$ cat config.mk
export PLATFORM = ihp-sg13g2
export DESIGN_NAME = css_mcu0_el2_ifu_iccm_arb_flat
export DESIGN_NICKNAME = d
export VERILOG_FILES = /design/src/rtl/css_mcu0_el2_pkg.sv /design/src/rtl/css_mcu0_el2_ifu_iccm_arb_if.sv /design/src/rtl/css_mcu0_el2_ifu_iccm_corr_fsm.sv /design/src/rtl/css_mcu0_rvdff.sv /design/src/rtl/css_mcu0_rvdffs.sv /design/src/rtl/css_mcu0_el2_ifu_iccm_arb.sv /design/src/flat_wrapper.sv
export SDC_FILE = /design/constraint.sdc
export NUM_CORES = 1
export LEC_CHECK = 0
export BUFFER_PORTS_ARGS = -buffer_cell sg13g2_buf_2
export CAP_MARGIN = 20
export CORE_MARGIN = 20
export CORE_UTILIZATION = 49
export CTS_CLUSTER_SIZE = 7
export DETAILED_ROUTE_END_ITERATION = 12
export PLACE_DENSITY_LB_ADDON = 0.1
export RECOVER_POWER = 100
export REMOVE_ABC_BUFFERS = 1
export SLEW_MARGIN = 20
export SYNTH_ARGS = -nofsm -noshare
export SYNTH_HDL_FRONTEND = slang
export SYNTH_SLANG_ARGS = --single-unit
export TNS_END_PERCENT = 20
$ cat constraint.sdc
create_clock -name clk -period 1.65 [get_ports clk]
set_input_delay 0.165 -clock clk [delete_from_list [all_inputs] [get_ports clk]]
set_output_delay 0.165 -clock clk [all_outputs]
set_load 0.005 [all_outputs]
$ cat src/rtl/css_mcu0_el2_pkg.sv
// css_mcu0_el2_pkg: shared types, read-return tags and word-compare helper for the ICCM arbiter.
package css_mcu0_el2_pkg;
   typedef enum logic [1:0] {IDLE, CORR_PEND, CORR_WR, CORR_HOLD} iccm_corr_state_e;
   localparam logic ICCM_TAG_FETCH = 1'b0;
   localparam logic ICCM_TAG_DMA   = 1'b1;
   // Word addresses; a doubleword access covers both words of an aligned pair.
   function automatic logic iccm_same_word(input logic [31:2] a, input logic [31:2] b, input logic dw);
      return dw ? a[31:3] == b[31:3] : a == b;
   endfunction
endpackage

$ cat src/rtl/css_mcu0_el2_ifu_iccm_arb_if.sv
// css_mcu0_el2_ifu_iccm_arb_if: requester, SBE and ICCM-array signals of the ICCM arbiter.
interface css_mcu0_el2_ifu_iccm_arb_if #(parameter int ICCM_BITS = 16);
   logic                 fetch_req;
   logic [ICCM_BITS-1:1] fetch_addr;
   logic                 fetch_gnt;
   logic                 dma_req;
   logic                 dma_we;
   logic [ICCM_BITS-1:1] dma_addr;
   logic [2:0]           dma_size;
   logic [77:0]          dma_wdata;
   logic                 dma_gnt;
   logic                 sbe_valid;
   logic [ICCM_BITS-1:1] sbe_addr;
   logic [38:0]          sbe_data;
   logic                 sbe_drop;
   logic                 rd_valid;
   logic                 rd_tag;
   logic                 iccm_rden;
   logic                 iccm_wren;
   logic [ICCM_BITS-1:1] iccm_rw_addr;
   logic [2:0]           iccm_wr_size;
   logic [77:0]          iccm_wr_data;
   logic                 iccm_buf_correct_ecc;
   logic                 iccm_correction_state;
   modport master (
      output fetch_req, fetch_addr, dma_req, dma_we, dma_addr, dma_size, dma_wdata,
             sbe_valid, sbe_addr, sbe_data,
      input  fetch_gnt, dma_gnt, sbe_drop, rd_valid, rd_tag, iccm_rden, iccm_wren, iccm_rw_addr,
             iccm_wr_size, iccm_wr_data, iccm_buf_correct_ecc, iccm_correction_state
   );
   modport slave (
      input  fetch_req, fetch_addr, dma_req, dma_we, dma_addr, dma_size, dma_wdata,
             sbe_valid, sbe_addr, sbe_data,
      output fetch_gnt, dma_gnt, sbe_drop, rd_valid, rd_tag, iccm_rden, iccm_wren, iccm_rw_addr,
             iccm_wr_size, iccm_wr_data, iccm_buf_correct_ecc, iccm_correction_state
   );
endinterface

$ cat src/rtl/css_mcu0_el2_ifu_iccm_corr_fsm.sv
// css_mcu0_el2_ifu_iccm_corr_fsm: captures one SBE correction and sequences its write-back.
module css_mcu0_el2_ifu_iccm_corr_fsm
   import css_mcu0_el2_pkg::*;
#(parameter int ICCM_BITS = 16) (
   input  logic                 clk,
   input  logic                 rst_l,
   input  logic                 sbe_valid,
   input  logic [ICCM_BITS-1:2] sbe_word,
   input  logic [38:0]          sbe_data,
   input  logic                 dma_wr,
   input  logic                 dma_dw,
   input  logic [ICCM_BITS-1:2] dma_word,
   input  logic                 fetch_gnt,
   input  logic [ICCM_BITS-1:2] fetch_word,
   output logic                 corr_wr,
   output logic                 corr_active,
   output logic                 sbe_drop,
   output logic [ICCM_BITS-1:1] corr_addr,
   output logic [38:0]          corr_data
);
   logic [1:0]           state_q, hold_q, hold_nxt;
   logic                 cap;
   logic [ICCM_BITS-1:2] word_q;
   iccm_corr_state_e     state, state_nxt;
   assign state = iccm_corr_state_e'(state_q);
   always_comb begin
      state_nxt = state;
      hold_nxt  = '0;
      cap       = 1'b0;
      case (state)
         IDLE: begin
            cap       = sbe_valid;
            state_nxt = sbe_valid ? CORR_PEND : IDLE;
         end
         // A DMA write landing on the captured word makes the correction stale.
         CORR_PEND: state_nxt = (dma_wr && iccm_same_word(30'(dma_word), 30'(word_q), dma_dw)) ? IDLE : CORR_WR;
         CORR_WR:   state_nxt = CORR_HOLD;
         CORR_HOLD: begin
            hold_nxt  = hold_q + 2'd1;
            state_nxt = ((fetch_gnt && iccm_same_word(30'(fetch_word), 30'(word_q), 1'b0)) || hold_q == 2'd3) ? IDLE : CORR_HOLD;
         end
         default: state_nxt = IDLE;
      endcase
   end
   css_mcu0_rvdff  #(.WIDTH(2))           state_ff (.clk(clk), .rst_l(rst_l), .din(state_nxt), .dout(state_q));
   css_mcu0_rvdff  #(.WIDTH(2))           hold_ff  (.clk(clk), .rst_l(rst_l), .din(hold_nxt), .dout(hold_q));
   css_mcu0_rvdffs #(.WIDTH(ICCM_BITS-2)) addr_ff  (.clk(clk), .rst_l(rst_l), .en(cap), .din(sbe_word), .dout(word_q));
   css_mcu0_rvdffs #(.WIDTH(39))          data_ff  (.clk(clk), .rst_l(rst_l), .en(cap), .din(sbe_data), .dout(corr_data));
   assign corr_wr     = state == CORR_WR;
   assign corr_active = state != IDLE;
   assign sbe_drop    = sbe_valid & corr_active;
   assign corr_addr   = {word_q, 1'b0};
endmodule

$ cat src/rtl/css_mcu0_rvdff.sv
// css_mcu0_rvdff: plain flop bank with asynchronous active-low clear.
module css_mcu0_rvdff #(parameter int WIDTH = 1) (
   input  logic             clk,
   input  logic             rst_l,
   input  logic [WIDTH-1:0] din,
   output logic [WIDTH-1:0] dout
);
   always_ff @(posedge clk or negedge rst_l)
      if (!rst_l) dout <= '0;
      else dout <= din;
endmodule

$ cat src/rtl/css_mcu0_rvdffs.sv
// css_mcu0_rvdffs: enabled flop bank with asynchronous active-low clear.
module css_mcu0_rvdffs #(parameter int WIDTH = 1) (
   input  logic             clk,
   input  logic             rst_l,
   input  logic             en,
   input  logic [WIDTH-1:0] din,
   output logic [WIDTH-1:0] dout
);
   always_ff @(posedge clk or negedge rst_l)
      if (!rst_l) dout <= '0;
      else if (en) dout <= din;
endmodule

$ cat src/rtl/css_mcu0_el2_ifu_iccm_arb.sv
// css_mcu0_el2_ifu_iccm_arb: single-port ICCM arbiter for fetch, DMA and ECC correction write-backs.
module css_mcu0_el2_ifu_iccm_arb
   import css_mcu0_el2_pkg::*;
#(
   parameter int ICCM_BITS    = 16,
   parameter int DMA_MAX_WAIT = 8
) (
   input logic clk,
   input logic rst_l,
   css_mcu0_el2_ifu_iccm_arb_if.slave bus
);
   localparam int CW = $clog2(DMA_MAX_WAIT + 1);
   logic [CW-1:0]        starve_cnt, starve_nxt;
   logic                 promoted, fetch_gnt, dma_gnt, dma_rd, dma_wr, rden;
   logic                 corr_wr, corr_active, sbe_drop;
   logic [1:0]           rd_q;
   logic [ICCM_BITS-1:1] corr_addr;
   logic [38:0]          corr_data;
   // Grants are held low while in reset so the array sees no access.
   always_comb begin
      promoted   = starve_cnt == CW'(DMA_MAX_WAIT);
      dma_gnt    = rst_l & ~corr_wr & bus.dma_req & (promoted | ~bus.fetch_req);
      fetch_gnt  = rst_l & ~corr_wr & bus.fetch_req & ~(bus.dma_req & promoted);
      dma_rd     = dma_gnt & ~bus.dma_we;
      dma_wr     = dma_gnt & bus.dma_we;
      rden       = fetch_gnt | dma_rd;
      starve_nxt = (~bus.dma_req | dma_gnt) ? '0 : promoted ? starve_cnt : starve_cnt + CW'(1);
   end
   css_mcu0_rvdff #(.WIDTH(CW)) starve_ff (.clk(clk), .rst_l(rst_l), .din(starve_nxt), .dout(starve_cnt));
   css_mcu0_rvdff #(.WIDTH(2))  rd_ff     (.clk(clk), .rst_l(rst_l),
                                           .din({rden, dma_rd ? ICCM_TAG_DMA : ICCM_TAG_FETCH}), .dout(rd_q));
   css_mcu0_el2_ifu_iccm_corr_fsm #(.ICCM_BITS(ICCM_BITS)) corr (
      .clk(clk), .rst_l(rst_l),
      .sbe_valid(bus.sbe_valid), .sbe_word(bus.sbe_addr[ICCM_BITS-1:2]), .sbe_data(bus.sbe_data),
      .dma_wr(dma_wr), .dma_dw(bus.dma_size[1:0] == 2'b11), .dma_word(bus.dma_addr[ICCM_BITS-1:2]),
      .fetch_gnt(fetch_gnt), .fetch_word(bus.fetch_addr[ICCM_BITS-1:2]),
      .corr_wr(corr_wr), .corr_active(corr_active), .sbe_drop(sbe_drop),
      .corr_addr(corr_addr), .corr_data(corr_data)
   );
   assign bus.fetch_gnt             = fetch_gnt;
   assign bus.dma_gnt               = dma_gnt;
   assign bus.sbe_drop              = sbe_drop;
   assign bus.rd_valid              = rd_q[1];
   assign bus.rd_tag                = rd_q[0];
   assign bus.iccm_rden             = rden;
   assign bus.iccm_wren             = corr_wr | dma_wr;
   assign bus.iccm_rw_addr          = corr_wr ? corr_addr : dma_gnt ? bus.dma_addr : fetch_gnt ? bus.fetch_addr : '0;
   assign bus.iccm_wr_size          = corr_wr ? 3'b010 : dma_wr ? bus.dma_size : 3'b000;
   assign bus.iccm_wr_data          = corr_wr ? {corr_data, corr_data} : dma_wr ? bus.dma_wdata : '0;
   assign bus.iccm_buf_correct_ecc  = corr_wr;
   assign bus.iccm_correction_state = corr_active;
endmodule

$ cat src/flat_wrapper.sv
// flat-port wrapper written by rule: the top's interface ports become plain ports
module css_mcu0_el2_ifu_iccm_arb_flat import css_mcu0_el2_pkg::*;
#(
   parameter int ICCM_BITS    = 16,
   parameter int DMA_MAX_WAIT = 8
)
  (clk, rst_l, bus_fetch_req, bus_fetch_addr, bus_dma_req, bus_dma_we, bus_dma_addr, bus_dma_size, bus_dma_wdata, bus_sbe_valid, bus_sbe_addr, bus_sbe_data, bus_fetch_gnt, bus_dma_gnt, bus_sbe_drop, bus_rd_valid, bus_rd_tag, bus_iccm_rden, bus_iccm_wren, bus_iccm_rw_addr, bus_iccm_wr_size, bus_iccm_wr_data, bus_iccm_buf_correct_ecc, bus_iccm_correction_state);
  css_mcu0_el2_ifu_iccm_arb_if #(.ICCM_BITS(ICCM_BITS)) bus_i ();
  input logic clk;
  input logic rst_l;
  input wire logic [$bits(bus_i.fetch_req)-1:0] bus_fetch_req;
  input wire logic [$bits(bus_i.fetch_addr)-1:0] bus_fetch_addr;
  input wire logic [$bits(bus_i.dma_req)-1:0] bus_dma_req;
  input wire logic [$bits(bus_i.dma_we)-1:0] bus_dma_we;
  input wire logic [$bits(bus_i.dma_addr)-1:0] bus_dma_addr;
  input wire logic [$bits(bus_i.dma_size)-1:0] bus_dma_size;
  input wire logic [$bits(bus_i.dma_wdata)-1:0] bus_dma_wdata;
  input wire logic [$bits(bus_i.sbe_valid)-1:0] bus_sbe_valid;
  input wire logic [$bits(bus_i.sbe_addr)-1:0] bus_sbe_addr;
  input wire logic [$bits(bus_i.sbe_data)-1:0] bus_sbe_data;
  output wire logic [$bits(bus_i.fetch_gnt)-1:0] bus_fetch_gnt;
  output wire logic [$bits(bus_i.dma_gnt)-1:0] bus_dma_gnt;
  output wire logic [$bits(bus_i.sbe_drop)-1:0] bus_sbe_drop;
  output wire logic [$bits(bus_i.rd_valid)-1:0] bus_rd_valid;
  output wire logic [$bits(bus_i.rd_tag)-1:0] bus_rd_tag;
  output wire logic [$bits(bus_i.iccm_rden)-1:0] bus_iccm_rden;
  output wire logic [$bits(bus_i.iccm_wren)-1:0] bus_iccm_wren;
  output wire logic [$bits(bus_i.iccm_rw_addr)-1:0] bus_iccm_rw_addr;
  output wire logic [$bits(bus_i.iccm_wr_size)-1:0] bus_iccm_wr_size;
  output wire logic [$bits(bus_i.iccm_wr_data)-1:0] bus_iccm_wr_data;
  output wire logic [$bits(bus_i.iccm_buf_correct_ecc)-1:0] bus_iccm_buf_correct_ecc;
  output wire logic [$bits(bus_i.iccm_correction_state)-1:0] bus_iccm_correction_state;
  assign bus_i.fetch_req = bus_fetch_req;
  assign bus_i.fetch_addr = bus_fetch_addr;
  assign bus_i.dma_req = bus_dma_req;
  assign bus_i.dma_we = bus_dma_we;
  assign bus_i.dma_addr = bus_dma_addr;
  assign bus_i.dma_size = bus_dma_size;
  assign bus_i.dma_wdata = bus_dma_wdata;
  assign bus_i.sbe_valid = bus_sbe_valid;
  assign bus_i.sbe_addr = bus_sbe_addr;
  assign bus_i.sbe_data = bus_sbe_data;
  assign bus_fetch_gnt = bus_i.fetch_gnt;
  assign bus_dma_gnt = bus_i.dma_gnt;
  assign bus_sbe_drop = bus_i.sbe_drop;
  assign bus_rd_valid = bus_i.rd_valid;
  assign bus_rd_tag = bus_i.rd_tag;
  assign bus_iccm_rden = bus_i.iccm_rden;
  assign bus_iccm_wren = bus_i.iccm_wren;
  assign bus_iccm_rw_addr = bus_i.iccm_rw_addr;
  assign bus_iccm_wr_size = bus_i.iccm_wr_size;
  assign bus_iccm_wr_data = bus_i.iccm_wr_data;
  assign bus_iccm_buf_correct_ecc = bus_i.iccm_buf_correct_ecc;
  assign bus_iccm_correction_state = bus_i.iccm_correction_state;
  css_mcu0_el2_ifu_iccm_arb #(.ICCM_BITS(ICCM_BITS), .DMA_MAX_WAIT(DMA_MAX_WAIT)) u_core (.clk(clk), .rst_l(rst_l), .bus(bus_i));
endmodule
==> results of run 1 <==
## repair_timing
action / in CTS / in global routing
endpoints found under the hold margin: 1 / 0
hold buffers: 1 / 0
pin swaps: 2 / 4
resized for setup: 11 / 24
setup buffers: 4 / 3
setup endpoints to repair: 51 / 75
## cell usage after synthesis, drive strengths merged
master and number:
and3 1, a21oi 2, a21o 2, nand2 4, nand4 6, nor2 5, nand2b 4, buf 29
nor4 4, nand3 4, xnor2 26, a22oi 93, o21ai 16, mux2 53, and4 1, nor3 1
xor2 6, inv 97, dfrbpq 63, or2 5, and2 3, nor2b 3
## path summary, 6_finish.rpt
check	cells after the start	slack [ns]	end	from
max	9	0.07	bus_iccm_wr_data[29]	u_core.starve_ff.dout[2]
min	2	0.03	u_core.corr.addr_ff.dout[6]	bus_sbe_addr[7]
max reg2reg	7	0.44	u_core.corr.state_ff.dout[0]	u_core.corr.state_ff.dout[0]
min reg2reg	1	0.28	u_core.corr.hold_ff.dout[0]	u_core.corr.hold_ff.dout[0]
max in group asynchronous	5	0.66	u_core.corr.addr_ff.dout[5]	rst_l
min in group asynchronous	1	0.12	u_core.corr.addr_ff.dout[0]	rst_l
## layer usage
metal	track usage, %	vias up	wire (µm)
Metal5	0	-	0
Metal3	16.3	114	9020
Metal4	0.282	0	820
Metal2	29.7	1941	11900
Metal1	-	2191	-
## stage by stage
| stage | cell area, µm² | TNS [ns] | cells | total power, mW |
|---|---|---|---|---|
| after floorplan | 6630 | -17.82 | 399 | 4.56 |
| after global placement | 9710 | 0 | 736 | 5.72 |
| after detailed placement | 9710 | 0 | 736 | 5.81 |
| after CTS | 10200 | 0 | 759 | 6.99 |
| after global routing | 10300 | -0.261 | 762 | 7.37 |
| final | 10300 | 0 | 762 | 6.99 |
## worst reg2reg max path, stage by stage, from the launching register on
cell and delay [ns]:
dfrbpq_1 0.21, nand2b_2 0.13, buf_1 0.10, buf_1 0.11
nand4_1 0.14, nor4_1 0.19, a21o_1 0.16, nand2_1 0.05
## flip-flops by register name, summed over array words and instances, names as in the netlist
name	count
u_core.corr.addr_ff.dout	14
u_core.rd_ff.dout	2
u_core.corr.data_ff.dout	39
u_core.corr.state_ff.dout	2
u_core.corr.hold_ff.dout	2
u_core.starve_ff.dout	4
## power by group
group | internal [mW] | switching [mW]
Sequential | 3.02 | 0.419
Combinational | 1.37 | 1.03
Clock | 0.730 | 0.413
Total | 5.12 | 1.86
## cell type report
cell class / instances / area share, %
sequential: 63 / 29.9
clock inverter: 1 / 0.0526
multi-input combinational: 239 / 29.3
timing repair buffer: 345 / 31.8
clock buffer: 17 / 3.79
inverter: 97 / 5.12
## cell families after synthesis
group	after synthesis	synth area share (%)
buf+inv	126	13.5
compound gates	113	17.0
flops	63	43.8
mux	53	13.6
simple gates	41	5.53
xor+xnor	32	6.59
==> results by group, run 1 <==
Layout
  • Diodes inserted: 0
  • Storage cell area: 3090 µm²
  • Syn-to-layout area delta: 46.5%
  • Layout cell share with drive strength beyond 1: 43.4%
  • Layout Nets: 934
  • Most common cell after layout, fill and taps aside: buf_2
  • Most frequent cells in the layout: buf_2, inv_1, a22oi_1
  • Number of fillers in the final layout: 665
  • Fin util: 73.8%
  • Area occupied by multi-input gates: 3030 µm²

GRT
  • Tot GR Track Use: 11.1%
  • First-pass GRT wire length: 31700 µm
  • Antenna violations before repair: 0
  • Vias in the first global route: 4264
  • Largest net degree at the start of global routing: 17
  • Remaining Overflow, GRT: 0

Min path
  • Min-Delay Path Class: input pin to flip-flop

Worst setup path
  • Crit path DAT: 1.42 ns
  • Worst Path Required: 1.48 ns
  • Buffers & Inverters on Critical Path: 5
  • CP Cell Sequence: nand2b_1 -> o21ai_1 -> nor2b_2 -> buf_8 -> buf_4 -> buf_8 -> a22oi_1 -> inv_1 -> buf_2
  • Startpoint types: flip-flop
  • Crit-path most repeated cell: buf_8
  • Worst Setup End Kind: primary output
  • Critical Path Fanout Max: 8
  • Setup CP Type: flip-flop to primary output
  • Cell family with most CP delay: buffers and inverters
  • Crit-path max cell delay: 0.19 ns
  • CP max stage cell: dfrbpq_1

Placement
  • Routability cong.: 0.625
  • HPWL after DPL: 18500 µm
  • Post-Place Worst Slack: 0.214 ns
  • Port Buffers: 274

Yosys
  • Seq/Total Area, Yosys: 43.8%
  • Area share of the largest cell type after synthesis: 43.8%
  • Yosys warns: 1
  • Syn avg cell area: 16.5 µm²
  • Cells taking the most area after synthesis: dfrbpq_1, a22oi_1, mux2_1, inv_1, xnor2_1
  • Synth Cell Area: 7060 µm²
  • Yosys reg bits: 63
  • Leading area contributor after synthesis: dfrbpq_1
  • Gate count after technology mapping: 428
  • Post-synth cell types: 27

Timing
  • Final Hold Slack: 0.0297 ns
  • Fin crit period: 1.58 ns
  • Unrepaired setup endpoints after global routing: yes
  • Clock Skew: 0.00241 ns
  • Slew at the pin with the worst max-slew slack: 0.231 ns
  • Max-fanout violation count: 1
  • Final setup vio count: 0
  • Max Slew Vio Count: 0
  • Hold Vio Cnt, Final: 0
  • Max-slew headroom: 90.8%
  • Slack of the critical path: 0.0656 ns
  • Final period utilization: 96.0%
  • Fmax: 631 MHz

Routing
  • Wirelength per Cell: 28.6 µm
  • Vias per cell: 5.57
  • DRT iter0 DRCs: 243
  • Final antenna-violating net count: 0
  • # DRC: 0
  • Vias: 4246
  • Pre-antenna DRT Iters: 5
  • DRT Wirelength: 21800 µm

CTS
  • Maximum root-to-sink buffer count: 2
  • Clock tree sinks: 63
  • Worst-path clk slew: 0.03 ns
  • Clock Tree Root: buf_4
  • Worst-Skew Late Latency: 0.33 ns
  • Number of buffers created by CTS: 17
  • H-tree levels: 4
  • CTS tree: done

Floorplan
  • Num rows: 31
  • Initial core utilization: 50.4%
  • Die area: 25600 µm²
  • Die width: 160 µm
  • Core area: 14000 µm²
  • I/O pin cnt: 276
  • Well tap count: 0
  • Die Height: 160 µm

Power
  • Leakage power: 314 nW
  • Peak VDD IR: 16.1 mV
  • Pwr dens: 676 nW/µm²

Status
  • Status: complete, but fails checks
  • Violated checks: fanout limit

Flow run
  • Max-cap viol count: 0
Note: power is estimated with default switching activity, not from simulation.
==> run 2, diff against run 1 <==
- CORE_UTILIZATION: 49 -> 40
- TNS_END_PERCENT: 20 -> 50
==> run 2 against run 1 <==
Net effect:
- the run still ends with fanout limit unresolved
- core utilization is 11 points lower
- clock-buffer cell count is the same
- die area grew 17%
- combinational power is essentially flat
- via count is 1.6% higher
- worst hold slack improved by 0.0026 ns
- power up 0.11%
- worst setup slack lost 0.018 ns
- maximum frequency shrank 1.1%
- first-iteration DRC count rose by 3.7%
- clock power about the same
- non-clock buffer count up 24
- largest cell class unchanged
- largest power group unchanged
==> results by group, run 2 (synthesized netlist as in run 1, its figures left out) <==
Status
  • Status: complete, but fails checks (unchanged)
  • Violated checks: fanout limit (unchanged)

Layout
  • Diodes inserted: 0 (unchanged)
  • Finished Layout Cells: 786 (was 762)
  • Most common cell after layout, fill and taps aside: buf_2 (unchanged)
  • Largest Register: u_core.corr.data_ff.dout (unchanged)
  • Syn-to-layout area delta: 50.5% (was 46.5%)
  • Fin util: 62.4% (was 73.8%)
  • Layout Nets: 958 (was 934)
  • Number of fillers in the final layout: 892 (was 665)
  • Most frequent cells in the layout: buf_2, inv_1, a22oi_1 (unchanged)
  • Top Registers: u_core.corr.data_ff.dout: 39 flops, u_core.corr.addr_ff.dout: 14 flops, u_core.starve_ff.dout: 4 flops (unchanged)
  • Max reg flops: 39 (unchanged)
  • Layout cell share with drive strength beyond 1: 41.1% (was 43.4%)
  • Area occupied by multi-input gates: 3030 µm² (unchanged)
  • Storage cell area: 3090 µm² (about the same)

CTS
  • Clock tree sinks: 63 (unchanged)
  • Worst-path clk slew: 0.03 ns (about the same)
  • H-tree levels: 4 (unchanged)
  • Number of buffers created by CTS: 17 (unchanged)
  • CTS tree: done (unchanged)
  • Clock Tree Root: buf_4 (unchanged)
  • Worst-Skew Late Latency: 0.32 ns (was 0.33 ns)
  • Maximum root-to-sink buffer count: 2 (unchanged)

GRT
  • First-pass GRT wire length: 32800 µm (was 31700 µm)
  • Vias in the first global route: 4348 (was 4264)
  • Antenna violations before repair: 0 (unchanged)
  • Largest net degree at the start of global routing: 17 (unchanged)
  • Tot GR Track Use: 9.85% (was 11.1%)
  • Remaining Overflow, GRT: 0 (unchanged)

Power
  • Sw frac: 27.0% (was 26.7%)
  • Pwr dens: 659 nW/µm² (was 676 nW/µm²)
  • Register share of total power: 49.2% (about the same)
  • Part of the power in combinational logic: 34.2% (was 34.4%)
  • Leakage power: 487 nW (was 314 nW)
  • Final total power: 7.00 mW (was 6.99 mW)
  • Clock Power Share: 16.6% (was 16.3%)
  • P_sw: 1.89 mW (was 1.86 mW)
  • Peak VDD IR: 14.8 mV (was 16.1 mV)
  • Pint: 5.11 mW (was 5.12 mW)

Floorplan
  • Initial core utilization: 41.4% (was 50.4%)
  • Die area: 29900 µm² (was 25600 µm²)
  • Core area: 17000 µm² (was 14000 µm²)
  • I/O pin cnt: 276 (unchanged)
  • Die width: 173 µm (was 160 µm)
  • Die Height: 173 µm (was 160 µm)
  • Well tap count: 0 (unchanged)
  • Num rows: 34 (was 31)

Placement
  • Routability cong.: 0.624 (was 0.625)
  • Placed Cells incl. Taps: 731 (was 736)
  • Port Buffers: 274 (unchanged)
  • HPWL after DPL: 18800 µm (was 18500 µm)
  • Post-Place Worst Slack: 0.228 ns (was 0.214 ns)

Worst setup path
  • Crit-path most repeated cell: buf_1 (was buf_8)
  • R2R cell count: 19 (was 7)
  • Setup CP Type: flip-flop to flip-flop (was flip-flop to primary output)
  • CP Cell Sequence: buf_1 -> buf_1 -> buf_1 -> buf_1 -> buf_1 -> buf_1 -> buf_1 -> buf_1 -> buf_1 -> buf_1 -> buf_1 -> buf_1 -> buf_1 -> buf_1 -> buf_1 -> buf_1 -> nand2_1 -> xor2_1 -> nor2_1 (was nand2b_1 -> o21ai_1 -> nor2b_2 -> buf_8 -> buf_4 -> buf_8 -> a22oi_1 -> inv_1 -> buf_2)
  • Cell family with most CP delay: buffers and inverters (unchanged)
  • Worst Path Required: 1.86 ns (was 1.48 ns)
  • Startpoint types: flip-flop (unchanged)
  • Worst reg2reg startpoint: u_core.starve_ff.dout[1] (was u_core.corr.state_ff.dout[0])
  • Buffers & Inverters on Critical Path: 16 (was 5)
  • Critical path depth: 19 (was 9)
  • CP max stage cell: dfrbpq_2 (was dfrbpq_1)
  • Crit path DAT: 1.81 ns (was 1.42 ns)
  • Crit-path max cell delay: 0.20 ns (was 0.19 ns)
  • Critical Path Fanout Max: 4 (was 8)
  • Crit path launch: u_core.starve_ff.dout[1] (was u_core.starve_ff.dout[2])
  • Worst Setup End Kind: flip-flop (was primary output)

Min path
  • Min-Delay Path Class: input pin to flip-flop (unchanged)
  • Hold_sp: bus_sbe_data[34] (was bus_sbe_addr[7])
  • Hold Crit Depth: 2 (unchanged)

Flow run
  • Max-cap viol count: 0 (unchanged)

Routing
  • DRT Wirelength: 22700 µm (was 21800 µm)
  • Vias per cell: 5.49 (was 5.57)
  • Final antenna-violating net count: 0 (unchanged)
  • Wirelength per Cell: 28.8 µm (was 28.6 µm)
  • DRT iter0 DRCs: 252 (was 243)
  • # DRC: 0 (unchanged)
  • Pre-antenna DRT Iters: 5 (unchanged)
  • Vias: 4315 (was 4246)

Timing
  • Slew at the pin with the worst max-slew slack: 0.228 ns (was 0.231 ns)
  • Clock Skew: 0.00355 ns (was 0.00241 ns)
  • Final period utilization: 97.1% (was 96.0%)
  • Max Slew Vio Count: 0 (unchanged)
  • Unrepaired setup endpoints after global routing: yes (unchanged)
  • Fin crit period: 1.60 ns (was 1.58 ns)
  • Fmax: 624 MHz (was 631 MHz)
  • Max-slew headroom: 90.9% (was 90.8%)
  • Slack of the critical path: 0.0479 ns (was 0.0656 ns)
  • Max-fanout violation count: 1 (unchanged)
  • Final setup vio count: 0 (unchanged)
  • Hold Vio Cnt, Final: 0 (unchanged)
  • Final Hold Slack: 0.0323 ns (was 0.0297 ns)
## run 2: cell count changes in the layout (fill, tap and decap cells not counted), sizes merged
cell,change
buf,+15
dlygate4sd3,+9
## run 2: power groups by stage
stage          clock network, mW  logic (mW)  registers (mW)
4_1_cts                     1.18        2.31            3.45
3_5_place_dp                   0        2.28            3.46
5_1_grt                     1.25        2.63            3.51
6_report                    1.16        2.39            3.44
2_1_floorplan                  0        1.25            3.31
3_3_place_gp                   0        2.23            3.44
## run 2: worst paths after layout
path	end	slack (ns)
min	u_core.corr.data_ff.dout[34]	0.03
max reg2reg	u_core.starve_ff.dout[2]	0.05
min in group asynchronous	u_core.corr.addr_ff.dout[0]	0.08
min reg2reg	u_core.corr.hold_ff.dout[0]	0.28
max in group asynchronous	u_core.corr.data_ff.dout[6]	0.80
max	u_core.starve_ff.dout[2]	0.05
## run 2: per-stage QoR
stage | setup TNS [ns] | cell area, µm²
after floorplan | -17.82 | 6630
after global placement | 0 | 9600
after detailed placement | 0 | 9600
after CTS | 0 | 10100
after global routing | -1.48 | 10600
final | 0 | 10600
## run 2: cell type report
class                      instances  area share (%)
clock buffer                      17            3.69
multi-input combinational        239            28.5
timing repair buffer             369            33.6
inverter                          97            5.02
clock inverter                     1          0.0513
sequential                        63            29.1
## run 2: per-layer routing
metal   GRT usage, %  wire, µm  up-vias
Metal2          26.5     12700     1963
Metal5             0         0        -
Metal3          14.4      9310      113
Metal1             -         -     2239
Metal4             0       605        0
## run 2: what timing repair did
item / 4_1_cts / 5_1_grt
resized for setup: 12 / 28
hold endpoints to repair: 1 / 9
setup endpoints to repair: 51 / 94
pin swaps: 1 / 31
hold buffers: 1 / 9
setup buffers: 2 / 25
==> run 3, diff against run 2 <==
- clock period: 1.65 -> 1.5 ns (I/O delays scaled with it)
==> run 3 against run 2 <==
Net effect:
- the run ends with fanout limit, setup timing unresolved
- clock power is 9% higher
- power is 12% higher
- critical endpoint is now bus_iccm_wr_data[9]
- worst hold slack worse by 0.014 ns
- clock skew hardly changed
- critical path depth is 10 lower
- worst setup slack worse by 0.10 ns
- flip-flop and latch count stayed put
- register-to-register slack better by 0.13 ns
==> results by group, run 3 (synthesized netlist as in run 1, its figures left out) <==
Layout
  • Max reg flops: 39 (unchanged)
  • Top Registers: u_core.corr.data_ff.dout: 39 flops, u_core.corr.addr_ff.dout: 14 flops, u_core.starve_ff.dout: 4 flops (unchanged)
  • Most common cell after layout, fill and taps aside: buf_2 (unchanged)
  • Most frequent cells in the layout: buf_2, inv_1, a22oi_1 (unchanged)
  • Layout Nets: 995 (was 958)
  • Number of fillers in the final layout: 841 (was 892)
  • Diodes inserted: 0 (unchanged)
  • Largest Register: u_core.corr.data_ff.dout (unchanged)
  • Layout cell share with drive strength beyond 1: 40.3% (was 41.1%)
  • Syn-to-layout area delta: 62.3% (was 50.5%)

Routing
  • Vias: 4479 (was 4315)
  • Pre-antenna DRT Iters: 5 (unchanged)
  • Final antenna-violating net count: 0 (unchanged)
  • DRT Wirelength: 22900 µm (was 22700 µm)
  • Metal3 Wirelength: 9200 µm (was 9310 µm)
  • Routed Metal2 length: 12900 µm (was 12700 µm)
  • Vias per cell: 5.44 (was 5.49)
  • DRT iter0 DRCs: 238 (was 252)
  • Routed length on Metal4: 784 µm (was 605 µm)
  • # DRC: 0 (unchanged)
  • Wirelength per Cell: 27.8 µm (was 28.8 µm)

Min path
  • Hold Crit Depth: 3 (was 2)
  • Min-Delay Path Class: input pin to flip-flop (unchanged)

Worst setup path
  • Worst Path Required: 1.35 ns (was 1.86 ns)
  • Worst Setup End Kind: primary output (was flip-flop)
  • Startpoint types: flip-flop (unchanged)
  • Crit-path most repeated cell: buf_16 (was buf_1)
  • CP Cell Sequence: nand2b_1 -> o21ai_1 -> nor2b_2 -> buf_8 -> buf_16 -> buf_16 -> a22oi_1 -> inv_1 -> buf_2 (was buf_1 -> buf_1 -> buf_1 -> buf_1 -> buf_1 -> buf_1 -> buf_1 -> buf_1 -> buf_1 -> buf_1 -> buf_1 -> buf_1 -> buf_1 -> buf_1 -> buf_1 -> buf_1 -> nand2_1 -> xor2_1 -> nor2_1)
  • Crit path DAT: 1.40 ns (was 1.81 ns)
  • CP max stage cell: dfrbpq_2 (unchanged)
  • Critical path depth: 9 (was 19)
  • Crit-path max cell delay: 0.18 ns (was 0.20 ns)
  • R2R cell count: 6 (was 19)
  • Buffers & Inverters on Critical Path: 5 (was 16)
  • Critical Path Fanout Max: 8 (was 4)
  • Setup CP Type: flip-flop to primary output (was flip-flop to flip-flop)
  • Cell family with most CP delay: buffers and inverters (unchanged)

CTS
  • Worst-Skew Late Latency: 0.33 ns (was 0.32 ns)
  • Number of buffers created by CTS: 17 (unchanged)
  • Worst-path clk slew: 0.03 ns (about the same)
  • Clock tree sinks: 63 (unchanged)
  • CTS tree: done (unchanged)
  • Maximum root-to-sink buffer count: 2 (unchanged)
  • Clock Tree Root: buf_4 (unchanged)
  • H-tree levels: 4 (unchanged)

Timing
  • Max-slew headroom: 90.7% (was 90.9%)
  • Fin crit period: 1.55 ns
  • Final setup vio count: 72 (was 0)
  • Unrepaired setup endpoints after global routing: yes (unchanged)
  • Slew at the pin with the worst max-slew slack: 0.232 ns (was 0.228 ns)
  • Max-fanout violation count: 1 (unchanged)
  • Slack of the critical path: -0.0537 ns (was 0.0479 ns)
  • Final period utilization: 104%
  • Fmax: 644 MHz
  • Final Hold Slack: 0.0179 ns (was 0.0323 ns)
  • Hold Vio Cnt, Final: 0 (unchanged)
  • Max Slew Vio Count: 0 (unchanged)
  • Clock Skew: 0.00331 ns (was 0.00355 ns)

GRT
  • Tot GR Track Use: 9.85% (about the same)
  • Vias in the first global route: 4359 (was 4348)
  • Largest net degree at the start of global routing: 17 (unchanged)
  • Remaining Overflow, GRT: 0 (unchanged)
  • Antenna violations before repair: 0 (unchanged)
  • First-pass GRT wire length: 32800 µm (about the same)

Status
  • Violated checks: fanout limit, setup timing (was fanout limit)
  • Status: complete, but fails checks (unchanged)

Placement
  • HPWL after DPL: 18600 µm (was 18800 µm)
  • Routability cong.: 0.625 (was 0.624)
  • Port Buffers: 274 (unchanged)

Flow run
  • Max-cap viol count: 0 (unchanged)

Floorplan
  • Num rows: 34 (unchanged)
  • I/O pin cnt: 276 (unchanged)
  • Die width: 173 µm (unchanged)
  • Initial core utilization: 41.4% (unchanged)
  • Die area: 29900 µm² (unchanged)
  • Core area: 17000 µm² (unchanged)
  • Well tap count: 0 (unchanged)
  • Die Height: 173 µm (unchanged)

Power
  • Pwr dens: 682 nW/µm² (was 659 nW/µm²)
  • Peak VDD IR: 7.48 mV (was 14.8 mV)
  • Final total power: 7.81 mW (was 7.00 mW)
  • Leakage power: 457 nW (was 487 nW)
==> run 3: cell count changes in the layout (fill, tap and decap cells not counted) <==
cell / previous run / this run
dlygate4sd3_1: 10 / 45
buf_1: 62 / 57
buf_16: 4 / 9
buf_8: 23 / 27
buf_2: 284 / 283
buf_4: 3 / 2
dfrbpq_1: 60 / 59
dfrbpq_2: 3 / 4
inv_2: 0 / 1
inv_4: 1 / 0
nor2_1: 5 / 4
nor2_2: 0 / 1
==> run 3: layer usage <==
metal   part of all wire (%)  vias to the layer above  GRT usage (%)
Metal5                     0                        -              0
Metal4                   3.4                        0          0.225
Metal3                    40                      143           14.2
Metal2                    56                     2027           26.6
Metal1                     -                     2309              -
==> run 3: worst reg2reg max path: stages (launching register included) <==
cell	delay [ns]
dfrbpq_2	0.18
buf_1	0.10
or2_1	0.12
or2_1	0.18
buf_1	0.23
buf_2	0.21
mux2_1	0.19
==> run 3: layout make-up <==
| type | count | area [µm²] | share of cell area, % |
|---|---|---|---|
| clock buffers | 17 | 392 | 3.42 |
| flip-flops and latches | 63 | 3090 | 27.0 |
| clock inverters | 1 | 5.44 | 0.0475 |
| multi-input cells | 239 | 3030 | 26.5 |
| inverters | 97 | 530 | 4.63 |
| repair buffers | 406 | 4400 | 38.4 |
==> run 3: what timing repair did <==
action                                  in CTS  in global routing
hold endpoints to repair                     2                 43
endpoints found under the setup margin      94                 99
setup buffers                               17                  3
resized for setup                           29                 13
gates cloned                                 0                  0
pin swaps                                   64                 31
hold buffers                                 2                 43
==> run 3: power by group <==
group	total [mW]	switching, mW	internal (mW)
combinational	2.78	1.17	1.60
sequential	3.77	0.441	3.33
clock	1.27	0.463	0.803
==> run 3: path summary, 6_finish.rpt <==
check / start / to / slack, ns
setup / recovery: u_core.starve_ff.dout[2] / bus_iccm_wr_data[9] / -0.05
hold / removal: bus_dma_req / u_core.starve_ff.dout[0] / 0.02
setup reg to reg: u_core.corr.state_ff.dout[0] / u_core.corr.data_ff.dout[15] / 0.18
hold reg to reg: u_core.corr.hold_ff.dout[0] / u_core.corr.hold_ff.dout[0] / 0.29
max in group asynchronous: rst_l / u_core.corr.data_ff.dout[27] / 0.51
min in group asynchronous: rst_l / u_core.corr.hold_ff.dout[0] / 0.22
==> run 3: stage by stage <==
stage               TNS [ns]  setup WS, ns  util [%]  instances  area (µm²)
floorplan             -32.00        -0.411         -        399        6630
global placement           0         0.140      57.7        740        9820
detailed placement         0         0.117      57.7        740        9820
CTS                    -4.26       -0.0869      62.5        777       10600
global route          -11.95        -0.170      67.3        823       11500
finish                 -1.91       -0.0537      67.3        823       11500
